--- config.mk ---
export PLATFORM = asap7
export DESIGN_NAME = pixel_block_encoder
export DESIGN_NICKNAME = d
export VERILOG_FILES = /design/src/rtl/pixel_block_encoder_pkg.sv /design/src/rtl/pixel_block_encoder_channel_minmax.sv /design/src/rtl/pixel_block_encoder.sv
export SDC_FILE = /design/constraint.sdc
export NUM_CORES = 1
export LEC_CHECK = 0
export ABC_CLOCK_PERIOD_IN_PS = 630
export BUFFER_PORTS_ARGS = -buffer_cell BUFx2_ASAP7_75t_R
export CAP_MARGIN = 25
export CORE_ASPECT_RATIO = 1.25
export CORE_MARGIN = 1.5
export CORE_UTILIZATION = 40
export CORNER = BC
export CTS_BUF_LIST = BUFx16f_ASAP7_75t_R
export DETAILED_ROUTE_END_ITERATION = 8
export GPL_TIMING_DRIVEN = 0
export HOLD_SLACK_MARGIN = 12.0
export PLACE_DENSITY = 0.55
export SYNTH_ARGS = -nofsm -noshare
export SYNTH_HDL_FRONTEND = slang
export SYNTH_SLANG_ARGS = --single-unit
--- constraint.sdc ---
# times in ps, capacitances in fF
create_clock -name clk -period 630 [get_ports clk]
set_input_delay 63 -clock clk [delete_from_list [all_inputs] [get_ports clk]]
set_output_delay 63 -clock clk [all_outputs]
set_load 3 [all_outputs]
--- src/rtl/pixel_block_encoder_pkg.sv ---
// Shared types for the pixel block encoder: FSM state encoding and the
// residual bit-width helper used when building the block header.
package pixel_block_encoder_pkg;

  typedef enum logic [1:0] {
    ACCUM,
    HEADER,
    RESID
  } encoder_state_e;

  // Number of bits needed to represent span: 0 for 0, else floor(log2)+1.
  function automatic int unsigned bits_needed(input int unsigned span);
    int unsigned n;
    n = 0;
    for (int i = 0; i < 32; i++) begin
      if (span[i]) n = 32'(i + 1);
    end
    return n;
  endfunction

endpackage

--- src/rtl/pixel_block_encoder_channel_minmax.sv ---
// Running minimum/maximum tracker for one pixel channel; load restarts the
// range at the first pixel of a block, update folds in later pixels.
module channel_minmax #(
  parameter int CH_W = 8
) (
  input  logic            clk,
  input  logic            rst_n,
  input  logic            load_i,
  input  logic            update_i,
  input  logic [CH_W-1:0] value_i,
  output logic [CH_W-1:0] min_o,
  output logic [CH_W-1:0] max_o
);

  logic [CH_W-1:0] min_q, min_d;
  logic [CH_W-1:0] max_q, max_d;

  always_comb begin
    min_d = min_q;
    max_d = max_q;
    if (load_i) begin
      min_d = value_i;
      max_d = value_i;
    end else if (update_i) begin
      if (value_i < min_q) min_d = value_i;
      if (value_i > max_q) max_d = value_i;
    end
  end

  always_ff @(posedge clk or negedge rst_n) begin
    if (!rst_n) begin
      min_q <= '0;
      max_q <= '0;
    end else begin
      min_q <= min_d;
      max_q <= max_d;
    end
  end

  assign min_o = min_q;
  assign max_o = max_q;

endmodule

--- src/rtl/pixel_block_encoder.sv ---
// Block encoder: buffers up to NUM_PIXELS pixels, emits a header of per-channel
// minimums and residual bit widths, then one min-relative residual per pixel.
module pixel_block_encoder
  import pixel_block_encoder_pkg::*;
#(
  parameter int  NUM_PIXELS = 32,
  parameter int  NUM_CH     = 4,
  parameter int  CH_W       = 8,
  localparam int BW         = $clog2(CH_W + 1),
  localparam int CW         = $clog2(NUM_PIXELS + 1)
) (
  input  logic                   clk,
  input  logic                   rst_n,
  input  logic                   in_valid,
  output logic                   in_ready,
  input  logic [NUM_CH*CH_W-1:0] in_pixel,
  input  logic                   in_last,
  output logic                   out_valid,
  input  logic                   out_ready,
  output logic                   out_is_header,
  output logic [NUM_CH*CH_W-1:0] out_data,
  output logic [NUM_CH*BW-1:0]   out_bits,
  output logic [CW-1:0]          out_count,
  output logic                   out_last
);

  localparam int PW = NUM_CH * CH_W;
  localparam int AW = $clog2(NUM_PIXELS);
  localparam logic [CW-1:0] LAST_CNT = CW'(NUM_PIXELS - 1);

  encoder_state_e state_q, state_d;
  logic [CW-1:0]  count_q, count_d;
  logic [AW-1:0]  rd_idx_q, rd_idx_d;
  logic [PW-1:0]  pix_buf_q [NUM_PIXELS];

  logic            accept;
  logic            resid_last;
  logic [PW-1:0]   cur_pix;
  logic [CH_W-1:0] ch_min  [NUM_CH];
  logic [CH_W-1:0] ch_max  [NUM_CH];
  logic [CH_W-1:0] ch_span [NUM_CH];

  assign in_ready   = (state_q == ACCUM);
  assign accept     = in_valid && in_ready;
  assign resid_last = (CW'(rd_idx_q) == count_q - CW'(1));
  assign cur_pix    = pix_buf_q[rd_idx_q];

  for (genvar c = 0; c < NUM_CH; c++) begin : g_ch
    channel_minmax #(
      .CH_W(CH_W)
    ) u_minmax (
      .clk     (clk),
      .rst_n   (rst_n),
      .load_i  (accept && (count_q == '0)),
      .update_i(accept),
      .value_i (in_pixel[c*CH_W +: CH_W]),
      .min_o   (ch_min[c]),
      .max_o   (ch_max[c])
    );
    assign ch_span[c] = ch_max[c] - ch_min[c];
  end

  always_comb begin
    state_d  = state_q;
    count_d  = count_q;
    rd_idx_d = rd_idx_q;
    case (state_q)
      ACCUM: begin
        if (accept) begin
          count_d = count_q + CW'(1);
          if (in_last || (count_q == LAST_CNT)) state_d = HEADER;
        end
      end
      HEADER: begin
        if (out_ready) begin
          state_d  = RESID;
          rd_idx_d = '0;
        end
      end
      RESID: begin
        if (out_ready) begin
          if (resid_last) begin
            state_d  = ACCUM;
            count_d  = '0;
            rd_idx_d = '0;
          end else begin
            rd_idx_d = rd_idx_q + AW'(1);
          end
        end
      end
      default: state_d = ACCUM;
    endcase
  end

  // Output fields derive only from registered state, so they hold while stalled.
  always_comb begin
    out_valid     = 1'b0;
    out_is_header = 1'b0;
    out_data      = '0;
    out_bits      = '0;
    out_count     = '0;
    out_last      = 1'b0;
    case (state_q)
      HEADER: begin
        out_valid     = 1'b1;
        out_is_header = 1'b1;
        out_count     = count_q;
        for (int c = 0; c < NUM_CH; c++) begin
          out_data[c*CH_W +: CH_W] = ch_min[c];
          out_bits[c*BW +: BW]     = BW'(bits_needed(32'(ch_span[c])));
        end
      end
      RESID: begin
        out_valid = 1'b1;
        out_last  = resid_last;
        for (int c = 0; c < NUM_CH; c++) begin
          out_data[c*CH_W +: CH_W] = cur_pix[c*CH_W +: CH_W] - ch_min[c];
        end
      end
      default: ;
    endcase
  end

  always_ff @(posedge clk or negedge rst_n) begin
    if (!rst_n) begin
      state_q  <= ACCUM;
      count_q  <= '0;
      rd_idx_q <= '0;
    end else begin
      state_q  <= state_d;
      count_q  <= count_d;
      rd_idx_q <= rd_idx_d;
    end
  end

  always_ff @(posedge clk) begin
    if (accept) pix_buf_q[count_q[AW-1:0]] <= in_pixel;
  end

endmodule

==> metrics, run 1 <==
crit path capture type output port; register bit total from synthesis around 1100; startpoint of the most critical hold path in_pixel[10]; register area 328 µm²; synthesized cell area roughly 800 µm²; max capacitance violation total 0; GRT M3 Usage 0.362; post-synthesis to final-layout area growth 6.07%; vias per cell ~9.3; setup TNS 0 ps; pin count of the biggest net entering global routing 33; Num CTS Buffers between 50 and 60; CTS clk-pin slew, worst paths about 16 ps; Slew headroom 0.515; Most Used Layer, Global Route M3; power per standard cell area approximately 19000 nW/µm²; number of buffers added on ports 76; largest area contributor in the netlist DFFHQNx1_ASAP7_75t_R; routed wire length about 35000 µm; highest attainable clock frequency 1590 MHz; critical path type flip-flop to output port; global routing usage on M4 0.0767; origin of the worst setup path rd_idx_q[0]; Bufs on Longest Clock Path 3; ordered list of cells on the worst path BUFx6f > INVx2 > BUFx3 > BUFx2 > BUFx3 > AO21x1 > OA21x2 > AOI21x1 > OR3x1 > AND2x2 > FAx1 > INVx1 > OR4x1 > AND4x1 > AO211x2 > OA211x2 > OR3x1 > XNOR2x2 > OAI22x1 > BUFx2; net count reported at finish approximately 6600; First-pass DRT Iterations 5; post-route fraction of the period consumed by the critical path 0.998; design area 845 µm²; number of inserted diodes 0; htree depth 2; Die Width approximately 43 µm; via count of the first global-routing pass 52200; Area after DPL 820 µm²; Leak ~530 nW; worst r2r src rd_idx_q[2]; Ports between 90 and 100; sequential cell area fraction in the yosys report 0.411; peak per-stage delay on the critical path approximately 43 ps; total core area just under 2000 µm²; Iteration-0 DRC Markers roughly 1500; Max Fanout on Critical Path 10; syn_area_per_cell around 0.13 µm²; category of the worst setup path launch point flip-flop; worst path required time roughly 570 ps; most common library cell in the layout ignoring fill and taps AO21x1_ASAP7_75t_R; total number of yosys warnings 1; data arrival time of the critical path about 570 ps; Final Skew 10.4 ps; site row count approximately 180; Power, Total 16.0 mW; residual antenna-violating net count after detailed routing 0; CTS tree built; full die area around 2300 µm²; top cell type's share of synthesized area 0.375; # setup viols final 0; run status completed; transition time at the pin with the least slew margin between 150 and 200 ps; asr flop ratio synth 0.0699; Congestion Overflow GR 0; library cell used as clock root buffer BUFx16f_ASAP7_75t_R; number of instances in the synthesized netlist between 6000 and 7000; Final GP Congestion 0.674; class of the worst hold path input port to flip-flop; sink count of the clock tree around 1100; Synth Flop Type DFFHQNx1_ASAP7_75t_R; routed via count between 60000 and 70000; Post-DP HPWL between 20000 and 25000 µm; Hold Path Depth 2; Final Hold Viols 0; maximum vdd ir drop ~4.8 mV; die height 52.9 µm; drc violations 0; number of cell instances on the worst register-to-register path 13; GR Util All Layers 0.178; Unique masters post-synth 45; Multi-input gate area slightly above 400 µm²; top library cells by usage in the layout, fill and taps aside AO21x1_ASAP7_75t_R (1319), NOR2x1_ASAP7_75t_R (1096), DFFHQNx1_ASAP7_75t_R (1024); final critical delay including setup and external delays ~630 ps; final-report max-slew violation count 0; layout cell share with drive strength beyond 1 0.253; highest-delay cell along the critical path DFFASRHQNx1_ASAP7_75t_R; first-pass GRT wire length between 40000 and 50000 µm; cells taking the most area after synthesis DFFHQNx1_ASAP7_75t_R (37%), AO21x1_ASAP7_75t_R (14%), NOR2x1_ASAP7_75t_R (12%), BUFx2_ASAP7_75t_R (5.2%), NAND2x1_ASAP7_75t_R (4.5%); post-detailed-route wirelength per cell 5.00 µm; insertion delay to the later sink of the worst-skew pair 79 ps; total of fill cells in the finished design 10200; unrepaired setup endpoints after global routing yes; M2 GRT Util 0.359; starting utilization of the core area 0.402
## routing by layer
layer,vias to the layer above,routed length (µm)
M5,31,2270
M2,37200,11300
M4,833,4830
M6,10,50
M3,5886,16600
M7,-,52
M1,21300,-
## final cells by class
| cell class | instances | area share |
|---|---|---|
| Timing Repair Buffer | 101 | 0.00949 |
| Clock inverter | 43 | 0.00357 |
| Tap cell | 461 | 0.0159 |
| Sequential cell | 1101 | 0.388 |
| Tie cell | 77 | 0.00399 |
| Buffer | 604 | 0.0557 |
| Multi-Input combinational cell | 4228 | 0.482 |
| Clock buffer | 61 | 0.0232 |
| Inverter | 353 | 0.0183 |
## through the flow
stage	worst slack [ps]	std cells	hold slack (ps)	util
3_5_place_dp	26.6	6911	48.2	0.414
4_1_cts	0.982	7029	12.5	0.427
6_report	1.20	7029	21.3	0.427
2_1_floorplan	167	6372	46.1	-
5_1_grt	-4.81	7029	20.8	0.427
3_3_place_gp	25.5	6909	48.2	0.414
## where the power goes
part / internal (mW) / switching (mW)
combinational: 4.10 / 4.42
sequential: 4.62 / 0.891
clock: 0.914 / 1.02
## Yosys cell counts, drive strengths merged (3+ instances only)
| cell type | instances |
|---|---|
| NAND2 | 414 |
| NAND3 | 3 |
| OA31 | 3 |
| OR4 | 16 |
| MAJ | 59 |
| DFFASRHQN | 77 |
| OAI22 | 25 |
| AND3 | 82 |
| DFFHQN | 1024 |
| AO33 | 24 |
| AND2 | 259 |
| XOR2 | 15 |
| OA222 | 3 |
| AOI221 | 33 |
| AO221 | 21 |
| AO22 | 32 |
| OA33 | 3 |
| AOI21 | 22 |
| NOR2 | 1097 |
| AO31 | 5 |
| AO21 | 1319 |
| AOI22 | 23 |
| OR2 | 30 |
| OR3 | 175 |
| OA211 | 288 |
| INV | 353 |
| XNOR2 | 63 |
| FA | 24 |
| OAI21 | 51 |
| AND4 | 10 |
| OA21 | 106 |
| AOI211 | 4 |
| BUF | 613 |
| AO32 | 11 |
## timing repair
item | 4_1_cts | 5_1_grt
endpoints found under the setup margin | 5 | 2
gates cloned | 0 | 0
resized for setup | 54 | 8
pin swaps | 1 | 0
endpoints found under the hold margin | 67 | 0
setup buffers | 3 | 0
hold buffers | 20 | 0
## critical path, delay by kind of cell (launching register included)
kind	cells	cell delay, ps
compound gates	6	99
xor+xnor	1	22
simple gates	5	119
fa+ha+maj	1	23
flops	1	43
buf+inv	7	165
## worst paths after layout
check	endpoint	slack, ps
max	out_data[14]	1
min	pix_buf_q[1][10]	21
max reg2reg	count_q[5]	226
min reg2reg	pix_buf_q[28][26]	49
max in group asynchronous	g_ch[0].u_minmax.min_o[3]	512
min in group asynchronous	count_q[1]	34
## registers in the layout, summed over array words and instances, names as in the netlist
signal	count
pix_buf_q	1024
g_ch.u_minmax.max_o	32
g_ch.u_minmax.min_o	32
count_q	6
rd_idx_q	5
state_q	2
## cells by family after synthesis
family | synth area share
AND/OR/NAND/NOR | 0.231
AO/OA/AOI/OAI | 0.249
flip-flops | 0.411
buffers and inverters | 0.0775
adder cells (fa/ha/maj) | 0.0159
XOR/XNOR | 0.0158
other | 0.0000549
(Power assumes the default switching activity.)
==> run 2, diff against run 1 <==
--- a/config.mk
+++ b/config.mk
@@ -5,11 +5,12 @@
 export SDC_FILE = /design/constraint.sdc
 export NUM_CORES = 1
 export LEC_CHECK = 0
+export ABC_AREA = 1
 export ABC_CLOCK_PERIOD_IN_PS = 630
 export BUFFER_PORTS_ARGS = -buffer_cell BUFx2_ASAP7_75t_R
 export CAP_MARGIN = 25
 export CORE_ASPECT_RATIO = 1.25
-export CORE_MARGIN = 1.5
+export CORE_MARGIN = 0.75
 export CORE_UTILIZATION = 40
 export CORNER = BC
 export CTS_BUF_LIST = BUFx16f_ASAP7_75t_R
==> metrics, run 2 <==
run status completed; CTS clk-pin slew, worst paths between 20 and 30 ps; starting utilization of the core area 0.401; total number of yosys warnings 1; Final Hold Viols 0; post-synthesis to final-layout area growth 5.48%; net count reported at finish ~7600; combinational share of power 0.544; clock network fraction of total power 0.146; worst r2r src rd_idx_q[1]; top library cells by usage in the layout, fill and taps aside DFFHQNx1_ASAP7_75t_R (1024), NOR2x1_ASAP7_75t_R (1015), INVx1_ASAP7_75t_R (909); worst setup margin 31.3 ps; Hold Path Depth 2; category of the worst setup path launch point flip-flop; First-pass DRT Iterations 6; Unique masters post-synth 47; total of fill cells in the finished design between 10000 and 15000; worst path required time 567 ps; routed wire length 45400 µm; WL M4 around 6800 µm; drc violations 0; class of the worst hold path input port to flip-flop; Synth Flop Type DFFHQNx1_ASAP7_75t_R; Int Power approximately 7.5 mW; worst-case register-to-register setup slack approximately 250 ps; number of buffers added for setup after CTS 0; syn_area_per_cell roughly 0.12 µm²; library cell used as clock root buffer BUFx16f_ASAP7_75t_R; max reg flops approximately 1000; synthesized cell area roughly 890 µm²; Congestion Overflow GR 0; post-detailed-route wirelength per cell between 5 and 6 µm; first-pass GRT wire length approximately 56000 µm; # setup viols final 0; startpoint of the most critical hold path in_pixel[13]; residual antenna-violating net count after detailed routing 0; Die Width 43.7 µm; total core area 2220 µm²; site row count about 200; Bufs on Longest Clock Path 3; Max Fanout on Critical Path 10; Slew headroom 0.497; register bit total from synthesis ~1100; setup TNS 0 ps; most common cell in the netlist DFFHQNx1_ASAP7_75t_R; maximum vdd ir drop approximately 4.2 mV; Switching Power between 6 and 7 mW; Post-Place Setup Slack ~120 ps; data arrival time of the critical path 536 ps; highest attainable clock frequency 1670 MHz; relative contribution of sequential cells to total power 0.310; number of buffers added on ports 77; terminus of the critical flop-to-flop path count_q[4]; Post-DP HPWL between 30000 and 40000 µm; Power, Total between 10 and 15 mW; Leak slightly above 600 nW; GR Util All Layers 0.221; final critical delay including setup and external delays ~600 ps; full die area 2380 µm²; sink count of the clock tree between 1000 and 1500; Iteration-0 DRC Markers between 1500 and 2000; layout cell share with drive strength beyond 1 0.193; top cell type's share of synthesized area 0.335; PostCTS Resize Cnt 0; number of instances in the synthesized netlist 7337; insertion delay to the later sink of the worst-skew pair between 80 and 90 ps; number of cell instances on the worst register-to-register path 11; largest area contributor in the netlist DFFHQNx1_ASAP7_75t_R; amount of wire on M3 after detailed routing between 20000 and 25000 µm; post-route fraction of the period consumed by the critical path 0.950; number of inserted diodes 0; unrepaired setup endpoints after global routing no; routed via count 75400; die height ~54 µm; Final GP Congestion approximately 0.75; crit path capture type output port; transition time at the pin with the least slew margin 161 ps; CTS tree built; Final Skew between 10 and 15 ps; Ports between 90 and 100; most common library cell in the layout ignoring fill and taps DFFHQNx1_ASAP7_75t_R; asr flop ratio synth 0.0699; Post-synth top cells DFFHQNx1_ASAP7_75t_R (1024), NOR2x1_ASAP7_75t_R (1015), INVx1_ASAP7_75t_R (900), NAND2x1_ASAP7_75t_R (883), AO21x1_ASAP7_75t_R (857); Hold Path Sink pix_buf_q[3][13]; cells taking the most area after synthesis DFFHQNx1_ASAP7_75t_R (33%), NOR2x1_ASAP7_75t_R (9.9%), NAND2x1_ASAP7_75t_R (8.7%), AO21x1_ASAP7_75t_R (8.4%), OAI21x1_ASAP7_75t_R (6.8%); max capacitance violation total 0; final-report max-slew violation count 0; power per standard cell area about 15000 nW/µm²; via count of the first global-routing pass approximately 59000; critical path type flip-flop to output port; M2 WL approximately 13000 µm; vias per cell ~9.3; sequential cell area fraction in the yosys report 0.367; switching power as a share of total power 0.455; htree depth 2; pin count of the biggest net entering global routing 38; Num CTS Buffers 58
[run 2: cells by family after synthesis]
family | after synthesis | share of synthesized area
compound gates | 2546 | 0.305
simple gates | 2103 | 0.210
buf+inv | 1491 | 0.0993
flops | 1101 | 0.367
xor+xnor | 55 | 0.00992
fa+ha+maj | 40 | 0.00784
other cells | 1 | 0.0000490
[run 2: stage by stage]
step	cells	hold WS [ps]	area, µm²	utilization
finish	8110	20.4	941	0.423
CTS	8110	12.9	941	0.423
global route	8110	17.8	941	0.423
detailed placement	7980	43.7	916	0.412
global placement	7978	43.9	916	0.412
floorplan	7413	43.0	896	-
[run 2: how the worst max path moves through the flow]
stage | startpoint | end | slack [ps] | depth (start not counted)
finish | rd_idx_q[0] | out_data[4] | 31 | 15
global route | rd_idx_q[0] | out_data[14] | 22 | 17
CTS | rd_idx_q[0] | out_data[14] | 29 | 17
detailed placement | rd_idx_q[0] | out_data[14] | 122 | 17
global placement | rd_idx_q[0] | out_data[14] | 123 | 17
floorplan | g_ch[1].u_minmax.max_o[0] | out_bits[4] | 256 | 16
[run 2: cell type report]
cell class / instances / area [µm²] / share of cell area
Clock inverter: 46 / 3.37 / 0.00358
Clock buffer: 63 / 20.2 / 0.0215
Tap cell: 488 / 14.2 / 0.0151
Tie cell: 77 / 3.37 / 0.00358
Buffer: 588 / 49.0 / 0.0520
Multi-Input combinational cell: 4744 / 476 / 0.506
Sequential cell: 1101 / 328 / 0.348
Inverter: 903 / 39.6 / 0.0421
Timing Repair Buffer: 100 / 7.79 / 0.00827
[run 2: metal layers]
layer	up-vias	share of wire	global-route usage
M7	-	0.0054	0.00914
M6	38	0.0033	0.00547
M5	95	0.092	0.125
M4	1336	0.15	0.116
M3	7327	0.46	0.436
M2	42800	0.29	0.406
M1	23900	-	-
[run 2: power groups by stage]
| stage | logic (mW) | registers [mW] | clock network [mW] |
|---|---|---|---|
| final | 7.53 | 4.29 | 2.01 |
| after global routing | 7.60 | 4.32 | 2.05 |
| after CTS | 7.34 | 4.29 | 1.98 |
| after detailed placement | 7.32 | 4.39 | 0 |
| after global placement | 7.30 | 4.39 | 0 |
| after floorplan | 5.66 | 4.32 | 0 |
[run 2: timing repair]
item	CTS	global route
setup endpoints to repair	0	0
hold buffers	21	0
endpoints found under the hold margin	59	0
[run 2: critical path, cell delays in order (launching register included)]
cell and delay (ps):
DFFASRHQNx1_ASAP7_75t_R 45, BUFx6f_ASAP7_75t_R 18, INVx5_ASAP7_75t_R 22, BUFx3_ASAP7_75t_R 37, BUFx3_ASAP7_75t_R 39, AOI211x1_ASAP7_75t_R 35
NOR2x1_ASAP7_75t_R 20, OAI21x1_ASAP7_75t_R 10, AOI21x1_ASAP7_75t_R 27, OAI21x1_ASAP7_75t_R 19, FAx1_ASAP7_75t_R 35, AOI21x1_ASAP7_75t_R 14
OAI21x1_ASAP7_75t_R 17, XNOR2x2_ASAP7_75t_R 28, OAI22x1_ASAP7_75t_R 9, BUFx2_ASAP7_75t_R 21
==> run 3, diff against run 2 <==
--- a/config.mk
+++ b/config.mk
@@ -6,8 +6,6 @@
 export NUM_CORES = 1
 export LEC_CHECK = 0
 export ABC_AREA = 1
-export ABC_CLOCK_PERIOD_IN_PS = 630
-export BUFFER_PORTS_ARGS = -buffer_cell BUFx2_ASAP7_75t_R
 export CAP_MARGIN = 25
 export CORE_ASPECT_RATIO = 1.25
 export CORE_MARGIN = 0.75
@@ -15,9 +13,11 @@
 export CORNER = BC
 export CTS_BUF_LIST = BUFx16f_ASAP7_75t_R
 export DETAILED_ROUTE_END_ITERATION = 8
+export DONT_BUFFER_PORTS = 1
 export GPL_TIMING_DRIVEN = 0
 export HOLD_SLACK_MARGIN = 12.0
 export PLACE_DENSITY = 0.55
 export SYNTH_ARGS = -nofsm -noshare
 export SYNTH_HDL_FRONTEND = slang
 export SYNTH_SLANG_ARGS = --single-unit
+export TNS_END_PERCENT = 5
==> metrics, run 3 (synthesis gave the netlist of run 2 again) <==
power per standard cell area between 10000 and 15000 nW/µm²; top sig layer M7; via count of the first global-routing pass slightly below 60000; CTS clk-pin slew, worst paths approximately 17 ps; data arrival time of the critical path approximately 530 ps; residual antenna-violating net count after detailed routing 0; net count reported at finish about 7600; Leak between 600 and 700 nW; Power, Total 13.8 mW; Final Skew approximately 9 ps; maximum vdd ir drop 5.57 mV; Iteration-0 DRC Markers roughly 1600; pin count of the biggest net entering global routing 58; insertion delay to the later sink of the worst-skew pair a little under 80 ps; worst hold margin roughly 22 ps; library cell used as clock root buffer BUFx16f_ASAP7_75t_R; crit path capture type output port; amount of wire on M3 after detailed routing about 21000 µm; M2 WL 13100 µm; top library cells by usage in the layout, fill and taps aside DFFHQNx1_ASAP7_75t_R (1024), NOR2x1_ASAP7_75t_R (1015), INVx1_ASAP7_75t_R (904); first-pass GRT wire length 55900 µm; site row count between 150 and 200; Post-DP HPWL about 33000 µm; Slew headroom 0.175; Max Fanout on Critical Path 10; vias per cell around 9.4; WL M4 between 6000 and 7000 µm; Bufs on Longest Clock Path 3; sink count of the clock tree between 1000 and 1500; highest attainable clock frequency ~1700 MHz; post-route fraction of the period consumed by the critical path 0.945; max reg flops ~1000; CTS tree built; non-filler instance count after layout about 8100; Ports between 90 and 100; category of the worst setup path launch point flip-flop; number of inserted diodes 0; final-report max-slew violation count 0; max capacitance violation total 0; critical path type flip-flop to output port; htree depth 2; most common library cell in the layout ignoring fill and taps DFFHQNx1_ASAP7_75t_R; routed via count 75300; Congestion Overflow GR 0; setup TNS 0 ps; full die area between 2000 and 2500 µm²; Final Hold Viols 0; post-synthesis to final-layout area growth 5.09%; run status completed; routed wire length ~45000 µm; Final GP Congestion around 0.77; class of the worst hold path input port to flip-flop; final critical delay including setup and external delays between 500 and 600 ps; transition time at the pin with the least slew margin 264 ps; worst path required time around 570 ps; GR Util All Layers 0.221; unrepaired setup endpoints after global routing no; total core area ~2200 µm²; # setup viols final 0; layout cell share with drive strength beyond 1 0.187; number of buffers added on ports 0; post-detailed-route wirelength per cell between 5 and 6 µm; Die Width 43.7 µm; starting utilization of the core area 0.401; DP Cell Count just under 8000; First-pass DRT Iterations 6; Num CTS Buffers a little under 60; die height around 54 µm; drc violations 0
## run 3: cell count changes in the layout (fill, tap and decap cells not counted), sizes merged
cell     previous run  this run
BUF               751       697
INV               948       943
CKINVDC             1         0
## run 3: per-layer routing
metal  track usage  vias up
M7          0.0177        -
M6         0.00349       57
M5           0.123      126
M4           0.110     1351
M3           0.433     7276
M2           0.410    42700
M1               -    23700
## run 3: power breakdown
group	switching, mW	total (mW)	internal [mW]	leakage (nW)
combinational	4.77	7.44	2.67	418
sequential	0.443	4.29	3.85	162
clock	1.08	2.10	1.02	24.2
total	6.29	13.8	7.54	605
## run 3: final cells by class
cell class	instances	area (µm²)
Buffer	588	49.0
Clock buffer	68	21.8
Clock inverter	40	2.97
Fill cell	11600	1290
Inverter	903	39.6
Multi-Input combinational cell	4744	476
Sequential cell	1101	328
Tap cell	488	14.2
Tie cell	77	3.37
Timing Repair Buffer	41	3.09
## run 3: path summary, 6_finish.rpt
path	from	endpoint	slack [ps]	cells past startpoint
setup / recovery	rd_idx_q[1]	out_data[22]	34	17
hold / removal	in_pixel[2]	pix_buf_q[0][2]	22	2
setup reg to reg	rd_idx_q[1]	count_q[4]	251	11
hold reg to reg	pix_buf_q[28][0]	pix_buf_q[28][0]	44	2
max in group asynchronous	rst_n	rd_idx_q[0]	474	6
min in group asynchronous	rst_n	g_ch[1].u_minmax.min_o[6]	34	5
## run 3: worst max-delay path: stages, from the launching register on
cell and delay [ps]:
DFFASRHQNx1_ASAP7_75t_R 43, BUFx6f_ASAP7_75t_R 16, BUFx3_ASAP7_75t_R 34, BUFx2_ASAP7_75t_R 43, BUFx6f_ASAP7_75t_R 26, OAI21x1_ASAP7_75t_R 33, INVx1_ASAP7_75t_R 16, OAI21x1_ASAP7_75t_R 9
AOI21x1_ASAP7_75t_R 19, OAI21x1_ASAP7_75t_R 22, NAND3x1_ASAP7_75t_R 32, FAx1_ASAP7_75t_R 19, INVx1_ASAP7_75t_R 15, OAI21x1_ASAP7_75t_R 13, AOI21x1_ASAP7_75t_R 14, AOI21x1_ASAP7_75t_R 11
AND2x2_ASAP7_75t_R 18, OAI21x1_ASAP7_75t_R 15
## run 3: timing repair
item,in CTS,in global routing
endpoints found under the hold margin,145,0
setup buffers,0,0
hold buffers,41,0
## run 3: metrics by stage
| step | utilization | worst slack (ps) | cell area (µm²) |
|---|---|---|---|
| 5_1_grt | 0.422 | 31.7 | 938 |
| 3_5_place_dp | 0.409 | 141 | 910 |
| 2_1_floorplan | - | 256 | 896 |
| 4_1_cts | 0.422 | 45.6 | 938 |
| 6_report | 0.422 | 34.4 | 938 |
| 3_3_place_gp | 0.409 | 141 | 910 |
